<file path="config.mk">
export PLATFORM = ihp-sg13g2
export DESIGN_NAME = div_iter
export DESIGN_NICKNAME = d
export VERILOG_FILES = /design/src/rtl/div_iter_pkg.sv /design/src/rtl/div_step.sv /design/src/rtl/div_iter.sv
export SDC_FILE = /design/constraint.sdc
export NUM_CORES = 1
export LEC_CHECK = 0
export BUFFER_PORTS_ARGS = -buffer_cell sg13g2_buf_2
export CORE_UTILIZATION = 55
export DETAILED_ROUTE_END_ITERATION = 7
export GPL_TIMING_DRIVEN = 0
export PLACE_DENSITY_LB_ADDON = 0.08
export SYNTH_ARGS = -nofsm -noshare
export SYNTH_HDL_FRONTEND = slang
export SYNTH_SLANG_ARGS = --single-unit
</file>
<file path="constraint.sdc">
create_clock -name clk -period 2.6 [get_ports clk]
set_input_delay 0.26 -clock clk [delete_from_list [all_inputs] [get_ports clk]]
set_output_delay 0.26 -clock clk [all_outputs]
set_load 0.05 [all_outputs]
</file>
<file path="src/rtl/div_iter_pkg.sv">
// Shared definitions for the iterative divider: FSM encoding,
// iteration count, the divide-by-zero quotient and a magnitude helper.
package div_iter_pkg;

    typedef enum logic [1:0] {
        ST_IDLE = 2'd0,
        ST_BUSY = 2'd1,
        ST_DONE = 2'd2
    } state_t;

    localparam int          DIV_ITER_CNT = 32;
    localparam logic [31:0] DIV0_QUO     = 32'hFFFF_FFFF;

    // Absolute value formed in 33 bits so that 0x80000000 maps to 2^31;
    // with s=0 the operand is taken as unsigned and passed through.
    function automatic logic [31:0] mag32(input logic [31:0] x, input logic s);
        logic [32:0] t;
        t = (s && x[31]) ? (33'd0 - {x[31], x}) : {1'b0, x};
        return 32'(t);
    endfunction

endpackage

</file>
<file path="src/rtl/div_step.sv">
// One restoring shift-subtract step on unsigned magnitudes:
// shifts the next dividend bit into the partial remainder and subtracts
// the divisor when it fits, producing one quotient bit.
module div_step (
    input  logic [31:0] i_rem,
    input  logic        i_bit,
    input  logic [31:0] i_div,
    output logic [31:0] o_rem,
    output logic        o_qbit
);

    logic [32:0] w_sh;
    logic [31:0] w_diff;

    assign w_sh   = {i_rem, i_bit};
    // The partial remainder stays below the divisor, so the low 32 bits
    // of the difference are exact whenever the subtraction is taken.
    assign w_diff = w_sh[31:0] - i_div;
    assign o_qbit = (w_sh >= {1'b0, i_div});
    assign o_rem  = o_qbit ? w_diff : w_sh[31:0];

endmodule

</file>
<file path="src/rtl/div_iter.sv">
// Iterative 32-bit signed/unsigned divider, one quotient bit per cycle.
// Operands are latched on start; magnitudes are divided and the signs
// fixed up combinationally in DONE. quo/rem hold the last valid result.
module div_iter
    import div_iter_pkg::*;
(
    input  logic        clk,
    input  logic        resetn,
    input  logic        start,
    input  logic        sign,
    input  logic [31:0] a,
    input  logic [31:0] b,
    input  logic        annul,
    output logic        busy,
    output logic        valid,
    output logic [31:0] quo,
    output logic [31:0] rem,
    output logic        stall
);

    state_t      r_state;
    logic [5:0]  r_cnt;
    logic [31:0] r_a;        // raw dividend, returned as remainder on b==0
    logic [31:0] r_bmag;     // divisor magnitude
    logic [31:0] r_dvd;      // dividend magnitude, shifts out; quotient shifts in
    logic [31:0] r_prem;     // partial remainder magnitude
    logic        r_neg_q;
    logic        r_neg_r;
    logic        r_div0;
    logic [31:0] r_quo_out;
    logic [31:0] r_rem_out;

    logic [31:0] w_nrem;
    logic        w_qbit;
    logic        w_valid;
    logic [31:0] w_fin_quo;
    logic [31:0] w_fin_rem;

    div_step u_step (
        .i_rem  (r_prem),
        .i_bit  (r_dvd[31]),
        .i_div  (r_bmag),
        .o_rem  (w_nrem),
        .o_qbit (w_qbit)
    );

    assign w_fin_quo = r_div0  ? DIV0_QUO :
                       r_neg_q ? (32'd0 - r_dvd) : r_dvd;
    assign w_fin_rem = r_div0  ? r_a :
                       r_neg_r ? (32'd0 - r_prem) : r_prem;

    // A flush in the DONE cycle must kill that cycle's pulse, so valid
    // is qualified combinationally by annul.
    assign w_valid = (r_state == ST_DONE) && !annul;
    assign valid   = w_valid;
    assign busy    = (r_state != ST_IDLE);
    assign quo     = w_valid ? w_fin_quo : r_quo_out;
    assign rem     = w_valid ? w_fin_rem : r_rem_out;
    assign stall   = (start && (r_state == ST_IDLE) && !annul) || (busy && !w_valid);

    // Control FSM plus operand/working registers; annul overrides everything.
    always_ff @(posedge clk or negedge resetn) begin
        if (!resetn) begin
            r_state   <= ST_IDLE;
            r_cnt     <= '0;
            r_a       <= '0;
            r_bmag    <= '0;
            r_dvd     <= '0;
            r_prem    <= '0;
            r_neg_q   <= 1'b0;
            r_neg_r   <= 1'b0;
            r_div0    <= 1'b0;
            r_quo_out <= '0;
            r_rem_out <= '0;
        end else if (annul) begin
            r_state <= ST_IDLE;
            r_cnt   <= '0;
        end else begin
            case (r_state)
                ST_IDLE: begin
                    if (start) begin
                        r_a     <= a;
                        r_bmag  <= mag32(b, sign);
                        r_dvd   <= mag32(a, sign);
                        r_prem  <= '0;
                        r_cnt   <= '0;
                        r_neg_q <= sign && (a[31] != b[31]);
                        r_neg_r <= sign && a[31];
                        r_div0  <= (b == 32'd0);
                        r_state <= (b == 32'd0) ? ST_DONE : ST_BUSY;
                    end
                end
                ST_BUSY: begin
                    r_prem <= w_nrem;
                    r_dvd  <= {r_dvd[30:0], w_qbit};
                    if (r_cnt == 6'(DIV_ITER_CNT - 1)) begin
                        r_cnt   <= '0;
                        r_state <= ST_DONE;
                    end else begin
                        r_cnt <= r_cnt + 6'd1;
                    end
                end
                ST_DONE: begin
                    r_quo_out <= w_fin_quo;
                    r_rem_out <= w_fin_rem;
                    r_state   <= ST_IDLE;
                end
                default: r_state <= ST_IDLE;
            endcase
        end
    end

endmodule

</file>
Word-level counts from Yosys, hierarchy flattened
Index checks and enable logic that the tools add are counted.
{"block": "totals", "wordCells": 68, "regBits": 203, "inputBits": 69, "out_inout_bits": 67}
{"block": "classes", "bitwise_logic": 1, "reduce_logical": 20, "magnitude_cmp": 1, "muxes": 22, "n_eq_ne": 7, "add_sub_neg": 6}
{"op": "two-way mux 32 bit", "count": 11}
{"op": "case mux 32 bit (2 select lines)", "count": 2}
{"op": "subtractor 1 x 32 -> 32 bit, first input constant", "count": 4}
{"op": ">= comparator 33 x 32 -> 1 bit", "count": 1}
{"op": "logical NOT 32 bit", "count": 1}
{"op": "subtractor 32 bit", "count": 1}
{"op": "two-way mux 6 bit", "count": 3}
{"op": "case mux 6 bit (2 select lines)", "count": 1}
{"op": "two-way mux 2 bit", "count": 4}
{"op": "logical AND 1 bit", "count": 7}
{"op": "adder 6 x 1 -> 6 bit, second input constant", "count": 1}
{"op": "== test 6 x 5 -> 1 bit, second input constant", "count": 1}
{"op": "inequality test 3 bit, second input constant", "count": 2}
{"op": "AND reduction 2 bit", "count": 3}
{"op": "AND reduction 3 bit", "count": 2}
{"op": "case mux 2 bit (2 select lines)", "count": 1}
{"op": "nonzero test 2 bit", "count": 2}
{"op": "nonzero test 3 bit", "count": 1}
{"op": "== test 2 x 1 -> 1 bit, second input constant", "count": 1}
{"op": "== test 2 bit, second input constant", "count": 1}
{"op": "logical NOT 1 bit", "count": 2}
{"op": "logical NOT 2 bit", "count": 1}
{"op": "inequality test 2 bit, second input constant", "count": 1}
{"op": "logical OR 1 bit", "count": 1}
{"op": "2 further kinds", "count": 2}

Depth between registers and ports, before layout
{"block": "logic_depth", "word_depth": 5, "ltp_mapped": 16}

Hierarchy
From an unflattened synthesis, not the netlist that was laid out.
{"block": "hier_totals", "cells_unflattened": 1631, "area_unflattened_um2": 24403.1}
{"mod": "div_iter", "cells_each": 1190, "area_each_um2": 19669.5, "n_inst": 1, "seq_area_each_um2": 9944.7}
{"mod": "div_step", "cells_each": 441, "area_each_um2": 4733.7, "n_inst": 1, "seq_area_each_um2": 0.0}

Least setup slack after synthesis
Ideal clock, no wire load.
{"block": "synth_path", "path_type": "register to output", "startpoint": "register r_dvd[1]", "endpoint": "output quo[31]", "stages_incl_launch_ff": 14, "slack_ps": 128, "t_arrival_ps": 2212, "n_path_buf": 2, "path_cell_list": "dfrbpq_1 -> buf_8 -> or4_1 -> nor4_2 -> nand4_1 -> nor4_2 -> nand3b_1 -> nand2b_2 -> or4_1 -> buf_4 -> or3_1 -> o21ai_1 -> xor2_1 -> a22oi_1"}
{"block": "synth_between", "elab_chain_len": 4}
{"item": "start, declared", "line_no": "div_iter.sv:25", "text": "logic [31:0] r_dvd;"}
{"item": "start signal, assigned", "line_no": "div_iter.sv:84", "text": "r_dvd <= mag32(a, sign);"}
{"item": "start signal, assigned", "line_no": "div_iter.sv:95", "text": "r_dvd <= {r_dvd[30:0], w_qbit};"}
{"item": "subtractor 1 x 32 -> 32 bit", "line_no": "div_iter.sv:48", "text": "r_neg_q ? (32'd0 - r_dvd) : r_dvd;"}
{"item": "two-way mux 32 bit", "line_no": "div_iter.sv:48"}
{"item": "two-way mux 32 bit", "line_no": "div_iter.sv:47", "text": "assign w_fin_quo = r_div0 ? DIV0_QUO :"}
{"item": "two-way mux 32 bit", "line_no": "div_iter.sv:57", "text": "assign quo = w_valid ? w_fin_quo : r_quo_out;"}
{"item": "end, declared", "line_no": "div_iter.sv:16", "text": "output logic [31:0] quo,"}
No other way between the ends.

Worst setup path after layout
Same ends and word-level chain as after synthesis.

==> results.md <==
* Worst vdd ir at 15300 uV
* CTS sink cnt at 203
* DP HPWL at 45400 um
* Minimum clock period at 2.80 ns
* Placed cells at 1882
* Skew-Pair Late Insertion Delay at 0.31 ns
* DR vias/cell at 6.44
* Diode count at 0
* Max-fanout violation count at 0
* Avg Cell Area, Syn at 14.5 um^2
* CTS buffer count at 31
* Hold Fails Final Rpt at 0
* Pin slew with the least headroom to its limit at 0.410 ns
* Netlist cell types at 32
* Number of setup violations in the final report at 7
* Routed wire length at 57500 um
* DRC Markers at 0
* HP Class: in -> reg
* Drt first pass iters at 5
* Achievable frequency at 0.357 GHz
* Vias in the first global route at 12.0k
* Leakage at 1060 nW
* Die ar. at 0.0589 mm^2
* Placed inst area at 0.0258 mm^2
* Critical path class: reg -> out
* Fin nets at 2056
* Gr ovfl total at 0
* Clk slew on worst S/H paths at 0.03 ns
* Global-route wire length before repair at 85500 um
* Cell area after layout at 0.0282 mm^2
* Initial detailed-routing violation count at 841
* Port-buffer cells at 131
* Htree depth at 2
* Max-cap violations at 0
* Failing checks: negative setup slack
* Status: finished with violations
* Placeable Area at 0.0423 mm^2
* Clk root buf: buf_8
* Chip width at 243 um
* P per Cell Area at 459 mW/mm^2
* Crit end category: output port
* FF/Latch Area at 0.00996 mm^2
* Total GRT Usage at 0.125
* I/O pin total at 136
* Area occupied by multi-input gates at 0.0123 mm^2
* Initial antenna violation count at 0
* Starting Density at 0.561
* Worst slew margin at 0.836
* Sequential cell area fraction in the yosys report at 0.419
* Synthesis Warnings at 1
* Die Ht at 243 um
* Maximum number of pins on one net before global-route repair at 9
* RePlAce Congestion at 0.489
* Cell Count, Final, Fillers Out at 1988
* Fill count at 2136
* Syn nets at 1703
* CTS tree: built
* Flops & latches, synth at 203
* Share of cells above drive strength 1 at 0.127
* CTS Buffer Depth at 3
* Cell Area, Synth at 0.0237 mm^2
* Final Slew Violations at 0
* Rows at 54
* Setup ws final at -0.199 ns
* Syn Inst Count at 1634
* Final ANT Viol Nets at 0
* Worst Skew at 0.0129 ns
* Tap cells at 0
* Critical Path Fanout Max at 5
* Critical path arrival at 2.54 ns
* Post-CTS Hold Buffers at 0
* WP data required at 2.34 ns
* Core Util, Final at 0.667
* Wire per inst at 28.9 um
* Final worst-path cycle share at 1.08
* CP startpoint kind: flop
* Area grow syn2layout at 18.9%
* RSZ-0062 raised after global routing: true
* Vias at 12.8k
* Place WS at -0.280 ns
[stage by stage]
stage          TNS [ns]  power [mW]  hold WS (ns)
2_1_floorplan         0        8.44         0.263
3_3_place_gp     -78.61        9.37         0.276
3_5_place_dp      -4.32        9.58         0.281
4_1_cts           -1.04        12.6         0.158
5_1_grt           -3.42        13.6         0.141
6_report         -0.704        12.9         0.176
[worst max-delay path, cell delays in order, from the launching register on]
cell and delay (ns):
dfrbpq_2 0.20, or4_1 0.23, nor4_2 0.13, nand4_1 0.14, buf_2 0.12, nor4_2 0.14, nand3b_1 0.17, nand2b_2 0.15
or4_1 0.21, or3_1 0.18, o21ai_1 0.12, xor2_1 0.13, a22oi_1 0.09, buf_2 0.12, buf_8 0.09
[sequential cells by signal (all words and copies together) (netlist names)]
register and flops:
r_cnt 6, r_rem_out 32, r_a 32, r_state 2, r_dvd 32, r_neg_r 1
r_prem 32, r_quo_out 32, r_div0 1, r_bmag 32, r_neg_q 1
[cells in the mapped netlist, drive strengths merged]
master | count | share of area
nand3 | 28 | 0.011
nand3b | 10 | 0.0054
o21ai | 202 | 0.077
and4 | 4 | 0.0024
or2 | 21 | 0.0080
nor3 | 47 | 0.018
inv | 98 | 0.022
nor2b | 38 | 0.015
nor2 | 134 | 0.041
nor4 | 25 | 0.015
nand4 | 10 | 0.0046
and3 | 12 | 0.0064
and2 | 16 | 0.0061
a21oi | 112 | 0.043
a22oi | 36 | 0.016
xnor2 | 101 | 0.062
mux2 | 34 | 0.026
a221oi | 19 | 0.012
nand2b | 32 | 0.012
or4 | 16 | 0.0098
or3 | 13 | 0.0070
a21o | 19 | 0.010
xor2 | 75 | 0.046
dfrbpq | 203 | 0.42
buf | 137 | 0.046
nand2 | 192 | 0.059
[timing repair]
action / CTS / global route
gates resized for setup: 35 / 67
pin swaps: 23 / 29
endpoints found under the setup margin: 51 / 55
setup buffers: 54 / 42
[worst paths after layout]
path                            startpoint             to  slack [ns]  depth (start not counted)
worst max-delay path              r_dvd[1]        quo[31]       -0.20                         14
worst min-delay path                 a[23]        r_a[23]        0.18                          2
worst max register to register    r_dvd[1]  r_quo_out[31]       -0.13                         20
worst min register to register    r_cnt[5]       r_cnt[5]        0.29                          1
max in group asynchronous           resetn        r_a[12]        1.18                          6
min in group asynchronous           resetn      r_prem[7]        0.57                          3
[routing by layer]
layer	vias up	routed length, um	global-route usage
Metal1	6361	-	-
Metal2	5959	29900	0.325
Metal3	480	24200	0.188
Metal4	11	3330	0.00259
Metal5	-	104	0
[cell families (layout without fill, tap and decap cells)]
group,after synthesis,after routing,synth area share
AO/OA/AOI/OAI,388,388,0.158
multiplexers,34,34,0.0260
AND/OR/NAND/NOR,598,598,0.220
flip-flops,203,203,0.419
buffers and inverters,235,589,0.0689
XOR/XNOR,176,176,0.108
[where the power goes]
| group | switching [mW] | internal, mW |
|---|---|---|
| registers | 0.313 | 5.05 |
| clock network | 0.937 | 1.75 |
| logic | 2.74 | 2.16 |
[cells in the final DEF, fill, tap and decap left out, drive strengths merged]
master,Yosys,layout
a21oi,112,112
dfrbpq,203,203
nand4,10,10
nor2,134,134
a221oi,19,19
o21ai,202,202
xor2,75,75
nand2,192,192
nand2b,32,32
nand3,28,28
mux2,34,34
or4,16,16
nand3b,10,10
nor3,47,47
and2,16,16
nor4,25,25
a21o,19,19
xnor2,101,101
a22oi,36,36
and3,12,12
or3,13,13
or2,21,21
nor2b,38,38
inv,98,98
and4,4,4
buf,137,491
[cell type report]
cell class / instances / area share
plain buffers: 130 / 0.0375
repair buffers: 327 / 0.104
inverters: 98 / 0.0189
clock buffers: 34 / 0.0508
multi-input cells: 1196 / 0.436
flip-flops and latches: 203 / 0.353
(Power assumes the default switching activity.)
